[src/rtl/hazard_scheduler.sv]
// hazard_scheduler
// ----------------
// Single-issue hazard scheduler that sits between fetch and execute. It
// decodes the fetched instruction, looks up a per-register write-back
// scoreboard and either issues the instruction, issues a bubble, or holds
// fetch until the operands are safe and execute is ready.
//
// Ports:
//   clk          clock, all state updates on posedge
//   reset        synchronous, active-high reset
//   instr        20-bit instruction from fetch
//   fetch_valid  instr is meaningful this cycle
//   ex_ready     execute stage accepts an issue this cycle
//   hold         combinational, freezes the fetch PC
//   issue_instr  registered instruction to execute (20'h0 = bubble)
//   issue_valid  registered, issue_instr is a real operation
//   busy         combinational, any scoreboard counter nonzero
//   stall_cnt    registered saturating count of hold cycles
//   issue_cnt    registered count of issued operations, wraps at 256
//   illegal      registered sticky undefined-opcode flag
module hazard_scheduler #(
    parameter int WB_LAT = 3
) (
    input  logic        clk,
    input  logic        reset,
    input  logic [19:0] instr,
    input  logic        fetch_valid,
    input  logic        ex_ready,
    output logic        hold,
    output logic [19:0] issue_instr,
    output logic        issue_valid,
    output logic        busy,
    output logic [7:0]  stall_cnt,
    output logic [7:0]  issue_cnt,
    output logic        illegal
);

    localparam logic [2:0] LAT = 3'(WB_LAT);

    logic [3:0]  op;
    logic [1:0]  rd;
    logic [1:0]  rs;
    logic        isIType;
    logic        isRType;
    logic        isNot;
    logic        isReal;
    logic        isIllegal;
    logic        hazard;
    logic        doIssue;
    logic        consume;

    logic [2:0]  cnt_q [4];
    logic [2:0]  cnt_d [4];
    logic [19:0] issueInstr_q, issueInstr_d;
    logic        issueValid_q, issueValid_d;
    logic [7:0]  stallCnt_q, stallCnt_d;
    logic [7:0]  issueCnt_q, issueCnt_d;
    logic        illegal_q, illegal_d;

    // Field decode and opcode classification. Opcode 0000 is a null no
    // matter what the remaining bits hold, so only the op nibble matters.
    always_comb begin
        op        = instr[19:16];
        rd        = instr[9:8];
        rs        = instr[1:0];
        isIType   = (op == 4'b0011) || (op == 4'b0101);
        isRType   = (op == 4'b0010) || (op == 4'b0100) || (op == 4'b1010) ||
                    (op == 4'b1100) || (op == 4'b1110);
        isNot     = (op == 4'b1000);
        isReal    = isIType || isRType || isNot;
        isIllegal = !isReal && (op != 4'b0000);
    end

    // Only real operations can raise a hazard; I-type and not read rd
    // only, R-type also reads rs.
    always_comb begin
        hazard  = isReal && ((cnt_q[rd] != 3'd0) ||
                             (isRType && (cnt_q[rs] != 3'd0)));
        hold    = fetch_valid && (hazard || !ex_ready);
        doIssue = fetch_valid && ex_ready && isReal && !hazard;
        consume = fetch_valid && ex_ready && !isReal;
        busy    = (cnt_q[0] != 3'd0) || (cnt_q[1] != 3'd0) ||
                  (cnt_q[2] != 3'd0) || (cnt_q[3] != 3'd0);
    end

    // Scoreboard next state: the issued rd reloads with the write-back
    // latency, every other nonzero counter counts down each cycle.
    always_comb begin
        for (int i = 0; i < 4; i++) begin
            if (doIssue && (rd == 2'(i))) begin
                cnt_d[i] = LAT;
            end else if (cnt_q[i] != 3'd0) begin
                cnt_d[i] = cnt_q[i] - 3'd1;
            end else begin
                cnt_d[i] = cnt_q[i];
            end
        end
    end

    // Issue register, counters and sticky illegal flag.
    always_comb begin
        issueInstr_d = doIssue ? instr : 20'h0;
        issueValid_d = doIssue;
        issueCnt_d   = doIssue ? issueCnt_q + 8'd1 : issueCnt_q;
        stallCnt_d   = (hold && (stallCnt_q != 8'hFF)) ? stallCnt_q + 8'd1
                                                        : stallCnt_q;
        illegal_d    = illegal_q || (consume && isIllegal);
    end

    // State registers; reset wins over any concurrent issue.
    always_ff @(posedge clk) begin
        if (reset) begin
            for (int i = 0; i < 4; i++) begin
                cnt_q[i] <= 3'd0;
            end
            issueInstr_q <= 20'h0;
            issueValid_q <= 1'b0;
            stallCnt_q   <= 8'd0;
            issueCnt_q   <= 8'd0;
            illegal_q    <= 1'b0;
        end else begin
            for (int i = 0; i < 4; i++) begin
                cnt_q[i] <= cnt_d[i];
            end
            issueInstr_q <= issueInstr_d;
            issueValid_q <= issueValid_d;
            stallCnt_q   <= stallCnt_d;
            issueCnt_q   <= issueCnt_d;
            illegal_q    <= illegal_d;
        end
    end

    assign issue_instr = issueInstr_q;
    assign issue_valid = issueValid_q;
    assign stall_cnt   = stallCnt_q;
    assign issue_cnt   = issueCnt_q;
    assign illegal     = illegal_q;

endmodule

[config.mk]
export PLATFORM = asap7
export DESIGN_NAME = hazard_scheduler
export DESIGN_NICKNAME = d
export VERILOG_FILES = /design/src/rtl/hazard_scheduler.sv
export SDC_FILE = /design/constraint.sdc
export NUM_CORES = 1
export LEC_CHECK = 0
export ABC_AREA = 1
export BUFFER_PORTS_ARGS = -buffer_cell BUFx2_ASAP7_75t_R
export CAP_MARGIN = 40
export CORE_AREA = 1 1 9.4 9.6
export CORNER = TC
export DETAILED_ROUTE_END_ITERATION = 10
export DIE_AREA = 0 0 10.4 10.6
export GPL_TIMING_DRIVEN = 0
export PLACE_DENSITY = 0.78
export SLEW_MARGIN = 20
export SYNTH_ARGS = -nofsm -noshare
export SYNTH_HDL_FRONTEND = slang
export SYNTH_SLANG_ARGS = --single-unit
[constraint.sdc]
# times in ps, capacitances in fF
create_clock -name clk -period 350 [get_ports clk]
set_clock_uncertainty 10 [all_clocks]
set_input_delay 35 -clock clk [delete_from_list [all_inputs] [get_ports clk]]
set_output_delay 35 -clock clk [all_outputs]
set_load 3 [all_outputs]
==> impl_table.tex, run 1 <==
\begin{tabular}{lr}
\hline
Metric & Value \\
\hline
\multicolumn{2}{l}{\textbf{Detailed routing}} \\
\quad Length of routed M3 wiring & slightly below 300 um \\
\quad DR WL M4 & 34 um \\
\quad Number of iterations in the first detailed-routing pass & 2 \\
\quad Violation count after the first detailed-routing iteration & 23 \\
\quad Ratio of routed vias to standard cells & 5.497 \\
\quad Via total after detailed routing & 2534 \\
\quad DRC violation count after routing & 0 \\
\quad Sum of routed wire length over all layers & between 600 and 700 um \\
\quad Antenna Nets Post-Route & 0 \\
\quad Total routed wire length on the M2 layer & 244 um \\
\quad Avg WL per Cell & 1.334 um \\
\multicolumn{2}{l}{\textbf{Logic synthesis}} \\
\quad Synthesized instance count & roughly 290 \\
\quad Post-synthesis instance area & 37.50 um2 \\
\quad Flops \& latches, synth & 50 \\
\quad Synthesized area per cell & 0.1307 um2 \\
\quad Mapped Nets & roughly 310 \\
\quad Share of Yosys cell area claimed by the top area cell type & 38.88\% \\
\quad Count of cell types in the netlist & 24 \\
\quad Most area-consuming cells after synthesis & DFFHQNx1, AND2x4, AOI21x1 \\
\quad Total of warnings raised by yosys & 1 \\
\quad Library cell with the largest summed area after synthesis & DFFHQNx1 \\
\quad Sequential-to-total area share from yosys stat & between 30 and 40\% \\
\multicolumn{2}{l}{\textbf{Floorplan}} \\
\quad FP Rows & 31 \\
\quad Die footprint & 110.2 um2 \\
\quad Vertical extent of the die & 10.60 um \\
\quad Floorplan die width & $\sim$10 um \\
\quad Io pins & 64 \\
\quad Core footprint & 70.06 um2 \\
\quad Starting density of the core & $\sim$54\% \\
\multicolumn{2}{l}{\textbf{Finish}} \\
\quad Number of nets in the final layout & 422 \\
\quad Number of inserted filler cells in the final layout & 340 \\
\quad Antenna diode instance count & 0 \\
\quad Most common library cell in the layout ignoring fill and taps & BUFx2 \\
\quad Area of the multi-input gates & a little under 20 um2 \\
\quad Share of post-route cells with drive strength above 1 & 48.37\% \\
\quad Commonest cells after routing, fill and taps aside & BUFx2, INVx1, DFFHQNx1 \\
\quad Reg area & about 15 um2 \\
\quad Layout-stage area growth over the synthesis result & 28.85\% \\
\multicolumn{2}{l}{\textbf{Clock tree}} \\
\quad Num Clock Sinks & 50 \\
\quad Latest clock arrival within the worst-skew pair & 58 ps \\
\quad Total clock buffers created by CTS & 5 \\
\quad Worst-path clk slew & 47 ps \\
\quad CTS max path bufs & 2 \\
\quad Number of levels the H-tree was split into & 2 \\
\quad Clock tree root buffer cell & BUFx2 \\
\quad Clock tree from TritonCTS & built \\
\multicolumn{2}{l}{\textbf{STA}} \\
\quad Transition at the pin with the smallest max-transition slack & 71.01 ps \\
\quad Setup\_tns & 0 ps \\
\quad Number of setup violations in the final report & 0 \\
\quad Clock period minus final worst setup slack & 333.2 ps \\
\quad RSZ-0062 raised after global routing & no \\
\quad Max-Slew Margin vs Limit & 77.81\% \\
\quad Number of hold violations in the final report & 0 \\
\quad Final period utilization & 95.21\% \\
\quad Max frequency & approximately 3 GHz \\
\quad Minimum setup slack in the final design & 16.75 ps \\
\quad Final slew viol count & 0 \\
\multicolumn{2}{l}{\textbf{Power}} \\
\quad Worst vdd ir & roughly 0.0034 V \\
\quad Pleak & 0.04891 uW \\
\quad Cell Pwr Density & 7414 mW/mm2 \\
\multicolumn{2}{l}{\textbf{Worst setup path}} \\
\quad Largest incremental delay on the critical path & 72 ps \\
\quad Slowest-stage cell, CP & DFFHQNx1 \\
\quad Capture instance of the worst register-to-register path & issue\_cnt[3] \\
\quad Critical-path cell list & NAND3x1, NAND2x1, NAND2x1, NOR2x1, OAI21x1, NAND2x1, AOI21x1, BUFx3 \\
\quad Data required time at the worst endpoint & 305 ps \\
\quad WS Path Type & reg2out \\
\quad Element type at the critical path end & output pin \\
\quad Worst r2r path cells & 11 \\
\quad Minimum setup slack among reg-to-reg paths & 19 ps \\
\quad Critical path launch point type & register \\
\quad Crit path DAT & 288 ps \\
\quad Cell occurring most often along the worst timing path & NAND2x1 \\
\quad Source of the worst register-to-register timing path & cnt\_q[0][0] \\
\quad Critical-path maximum fanout & 4 \\
\multicolumn{2}{l}{\textbf{Global route}} \\
\quad Global-route wire length before repair & 1035 um \\
\quad Overall Global Routing Usage & 7.153\% \\
\quad Largest net degree at the start of global routing & 17 \\
\quad Via count of the first global-routing pass & 2534 \\
\quad Overflow left after global routing & 0 \\
\multicolumn{2}{l}{\textbf{Min path}} \\
\quad Worst Hold End & issue\_instr[1] \\
\quad Hold Path Origin & instr[1] \\
\quad Min-Delay Path Depth & 3 \\
\quad Classification of the worst-slack hold path & in2reg \\
\multicolumn{2}{l}{\textbf{Outcome}} \\
\quad Outcome & complete, no violations \\
\multicolumn{2}{l}{\textbf{Placement}} \\
\quad HPWL after DPL & roughly 460 um \\
\quad Placer's final routability congestion estimate & 0.5076 \\
\quad Number of port buffers & 62 \\
\quad Setup WS pre-CTS & between 30 and 40 ps \\
\multicolumn{2}{l}{\textbf{Job}} \\
\quad Number of violations of the max-capacitance limit & 0 \\
\hline
\end{tabular}
-- worst max-delay path, delay by kind of cell, from the launching register on --
family / cells / cell delay, ps
simple gates: 5 / 102
flops: 1 / 72
compound gates: 2 / 32
buf+inv: 1 / 24
-- state kept, by name (all words and copies together) (netlist names) --
signal and cells:
issue_instr 20, cnt_q 12, issue_cnt 8, stall_cnt 8, illegal 1, issue_valid 1
-- area by class of cell --
type | count | share of cell area [%]
multi-input cells | 170 | 40.16
flip-flops and latches | 50 | 30.18
repair buffers | 105 | 16.11
inverters | 60 | 5.733
well taps | 62 | 3.742
clock buffers | 7 | 2.565
plain buffers | 6 | 1.358
clock inverters | 1 | 0.1509
-- worst max path at each step --
stage / cells after the start / endpoint / from
final: 8 / hold / cnt_q[0][0]
after global routing: 8 / hold / cnt_q[0][0]
after CTS: 9 / hold / cnt_q[2][0]
after detailed placement: 10 / issue_cnt[3] / cnt_q[0][0]
after global placement: 10 / issue_cnt[3] / cnt_q[0][0]
after floorplan: 11 / stall_cnt[3] / stall_cnt[0]
-- cell families after synthesis --
logic type	count (synthesis)	share of synthesized area [%]
and+or+nand+nor	107	31.34
buffers and inverters	67	9.370
AOI/OAI and AO/OA	51	15.28
DFF	50	38.88
xor gates and xnor gates	12	5.132
-- per-layer routing --
metal  global-route usage, %  share of wire (%)
M2                     14.57                 40
M3                     15.05                 48
M4                     2.286                5.5
M5                     2.848                6.0
M6                         0                  0
M7                         0                  0
-- Yosys cell counts --
library cell	instances
AND3x4	1
NAND2x2	6
NOR2x1	19
NAND2x1	23
AO21x1	2
BUFx2	3
OR4x1	2
DFFHQNx1	50
OAI21x1	15
OR2x2	4
AND2x4	19
NAND3x1	6
INVx5	1
OA21x2	11
AND3x1	12
INVx3	1
XOR2x2	12
AOI21x1	23
BUFx6f	3
INVx2	4
INVx1	54
NOR2x2	6
BUFx3	1
AND2x2	9
-- power breakdown --
part,internal (uW),switching (uW),leakage (uW)
Combinational,24.3,30.1,0.0361
Clock,72.4,56.7,0.00185
Sequential,172,2.52,0.0110
Total,269,89.3,0.0489
-- metrics by stage --
step | instances | util [%] | total power (uW) | hold slack, ps | area (um2)
after floorplan | 287 | - | 215.3 | 30.55 | 37.50
after global placement | 411 | 62.56 | 228.8 | 45.19 | 43.83
after detailed placement | 411 | 62.56 | 229.2 | 45.98 | 43.83
after CTS | 458 | 68.68 | 360.0 | 0.8709 | 48.11
after global routing | 461 | 68.97 | 366.9 | 0.08491 | 48.32
final | 461 | 68.97 | 358.2 | 3.661 | 48.32
-- repair_timing --
action | 4_1_cts | 5_1_grt
setup endpoints to repair | 1 | 1
setup buffers | 5 | 3
hold buffers | 34 | 1
resized for setup | 2 | 1
cloned | 0 | 0
pin swaps | 1 | 7
endpoints found under the hold margin | 24 | 1
Note: power is estimated with default switching activity, not from simulation.
==> run 2: changes to the inputs <==
--- a/config.mk
+++ b/config.mk
@@ -13,7 +13,7 @@
 export DETAILED_ROUTE_END_ITERATION = 10
 export DIE_AREA = 0 0 10.4 10.6
 export GPL_TIMING_DRIVEN = 0
-export PLACE_DENSITY = 0.78
+export PLACE_DENSITY = 0.89
 export SLEW_MARGIN = 20
 export SYNTH_ARGS = -nofsm -noshare
 export SYNTH_HDL_FRONTEND = slang
==> run 2 against run 1 <==
  * Worst hold slack better by 0.15 ps
  * Routed wire length increased by 19%
  * Final area grew 1.6%
  * Sequential power barely moved
  * Final cell count grew 2.0%
  * Largest cell class unchanged
==> impl_table.tex, run 2 (synthesized netlist as in run 1, its figures left out) <==
\begin{tabular}{lr}
\hline
Metric & Value \\
\hline
\multicolumn{2}{l}{\textbf{Placement}} \\
\quad HPWL after DPL & 478.3 um \\
\quad Setup WS pre-CTS & 31.24 ps \\
\quad Placed Cells & $\sim$410 \\
\quad Number of port buffers & 62 \\
\quad Placer's final routability congestion estimate & slightly below 0.5 \\
\multicolumn{2}{l}{\textbf{Worst setup path}} \\
\quad Capture instance of the worst register-to-register path & issue\_instr[17] \\
\quad Crit path DAT & roughly 290 ps \\
\quad Largest incremental delay on the critical path & 77 ps \\
\quad Delay-heaviest family, CP & simple AND/OR/NAND/NOR gates \\
\quad Worst path buffer plus inverter count & 1 \\
\quad Element type at the critical path end & output pin \\
\quad Setup crit start & cnt\_q[0][0] \\
\quad Minimum setup slack among reg-to-reg paths & 18 ps \\
\quad Data required time at the worst endpoint & 305 ps \\
\quad Worst r2r path cells & 11 \\
\quad Slowest-stage cell, CP & DFFHQNx1 \\
\quad Critical-path maximum fanout & 3 \\
\quad Source of the worst register-to-register timing path & cnt\_q[0][0] \\
\quad Worst setup path endpoint & hold \\
\quad Critical-path cell list & NAND3x1, NAND2x1, NAND2x1, NOR2x1, OAI21x1, NAND2x1, AOI21x1, BUFx3 \\
\quad Critical path launch point type & register \\
\quad WS Path Type & reg2out \\
\quad CP Depth & 8 \\
\quad Cell occurring most often along the worst timing path & NAND2x1 \\
\multicolumn{2}{l}{\textbf{STA}} \\
\quad Max-Slew Margin vs Limit & 78.47\% \\
\quad Minimum hold slack & 3.812 ps \\
\quad RSZ-0062 raised after global routing & no \\
\quad Setup\_tns & 0 ps \\
\quad Number of setup violations in the final report & 0 \\
\quad Final slew viol count & 0 \\
\quad Minimum setup slack in the final design & 13.76 ps \\
\quad Number of hold violations in the final report & 0 \\
\quad Final period utilization & 96.07\% \\
\quad Max frequency & 2.974 GHz \\
\quad Transition at the pin with the smallest max-transition slack & 68.89 ps \\
\quad Clock period minus final worst setup slack & 336.2 ps \\
\multicolumn{2}{l}{\textbf{Power}} \\
\quad Worst vdd ir & $\sim$0.0023 V \\
\quad Pleak & approximately 0.050 uW \\
\quad Cell Pwr Density & 6947 mW/mm2 \\
\multicolumn{2}{l}{\textbf{Global route}} \\
\quad Via count of the first global-routing pass & 2698 \\
\quad Overall Global Routing Usage & approximately 8\% \\
\quad Global-route wire length before repair & around 1200 um \\
\quad Largest net degree at the start of global routing & 18 \\
\quad M3 Use GR & 18.66\% \\
\quad Routing usage on M2 & between 10\% and 20\% \\
\quad Gr busiest metal & M3 \\
\quad M4 Use GR & 2.250\% \\
\quad Overflow left after global routing & 0 \\
\multicolumn{2}{l}{\textbf{Outcome}} \\
\quad Outcome & complete, no violations \\
\multicolumn{2}{l}{\textbf{Finish}} \\
\quad Antenna diode instance count & 0 \\
\quad Number of nets in the final layout & 431 \\
\quad Number of standard cells in the layout, taps in and fillers out & 470 \\
\quad Number of inserted filler cells in the final layout & 297 \\
\quad Max FFs per register & 20 \\
\quad Layout-stage area growth over the synthesis result & 30.95\% \\
\quad Share of post-route cells with drive strength above 1 & 50.00\% \\
\quad Final Util & 70.09\% \\
\quad Most common library cell in the layout ignoring fill and taps & BUFx2 \\
\quad Commonest cells after routing, fill and taps aside & BUFx2, INVx1, DFFHQNx1 \\
\multicolumn{2}{l}{\textbf{Floorplan}} \\
\quad Vertical extent of the die & 10.60 um \\
\quad Die footprint & 110.2 um2 \\
\quad FP Rows & 31 \\
\quad Floorplan die width & roughly 10 um \\
\quad Io pins & 64 \\
\quad Starting density of the core & 53.53\% \\
\quad Core footprint & 70.06 um2 \\
\multicolumn{2}{l}{\textbf{Clock tree}} \\
\quad Total clock buffers created by CTS & 5 \\
\quad Number of levels the H-tree was split into & 2 \\
\quad Clock tree from TritonCTS & built \\
\quad Clock tree root buffer cell & BUFx2 \\
\quad Num Clock Sinks & 50 \\
\quad CTS max path bufs & 2 \\
\quad Worst-path clk slew & 50 ps \\
\quad Latest clock arrival within the worst-skew pair & 59 ps \\
\multicolumn{2}{l}{\textbf{Detailed routing}} \\
\quad Via total after detailed routing & 2633 \\
\quad DRC violation count after routing & 0 \\
\quad Violation count after the first detailed-routing iteration & 61 \\
\quad Sum of routed wire length over all layers & 729 um \\
\quad Ratio of routed vias to standard cells & 5.602 \\
\quad Avg WL per Cell & 1.551 um \\
\quad Antenna Nets Post-Route & 0 \\
\quad Number of iterations in the first detailed-routing pass & 3 \\
\multicolumn{2}{l}{\textbf{Min path}} \\
\quad Classification of the worst-slack hold path & in2reg \\
\multicolumn{2}{l}{\textbf{Job}} \\
\quad Number of violations of the max-capacitance limit & 0 \\
\hline
\end{tabular}
## run 2: cell type report
class                           count  area [um2]  area share (%)
Timing Repair Buffer              114       8.544           17.40
Inverter                           60       2.770           5.641
Sequential cell                    50       14.58           29.69
Multi-Input combinational cell    170       19.52           39.76
Tap cell                           62       1.808           3.682
Clock inverter                      2      0.4228          0.8610
Buffer                              6      0.6561           1.336
Clock buffer                        6      0.8019           1.633
## run 2: worst min-delay path by stage
stage,from,endpoint,slack [ps],depth (start not counted)
after global placement,illegal,illegal,43,1
after CTS,instr[17],issue_instr[17],0.4,3
after global routing,instr[19],issue_instr[19],1,3
after detailed placement,illegal,illegal,44,1
after floorplan,instr[10],issue_instr[10],31,1
final,instr[9],issue_instr[9],4,3
## run 2: tightest hold or removal path, delay by kind of cell
| family | cells | cell delay, ps |
|---|---|---|
| buf+inv | 2 | 39 |
| simple gates | 1 | 22 |
## run 2: power breakdown
part           internal (uW)  total, uW  switching, uW
Combinational           26.3       58.0           31.6
Sequential               172        175           2.63
Clock                   47.1        108           61.2
## run 2: through the flow
| step | cell area [um2] | total power [uW] |
|---|---|---|
| after CTS | 48.45 | 339.3 |
| after global routing | 49.11 | 349.5 |
| final | 49.11 | 341.1 |
| after global placement | 43.83 | 228.7 |
| after floorplan | 37.50 | 215.3 |
| after detailed placement | 43.83 | 229.2 |
## run 2: what timing repair did
| item | 4_1_cts | 5_1_grt |
|---|---|---|
| pin swaps | 4 | 7 |
| hold buffers | 35 | 2 |
| hold endpoints to repair | 24 | 2 |
| setup buffers | 9 | 6 |
| setup endpoints to repair | 1 | 1 |
| gates resized for setup | 2 | 3 |
## run 2: layer usage
layer  share of wire [%]  wire [um]
M2                    34        247
M3                    55        404
M4                   6.4         47
M5                   4.0         29
M6                     0          0
M7                     0          0
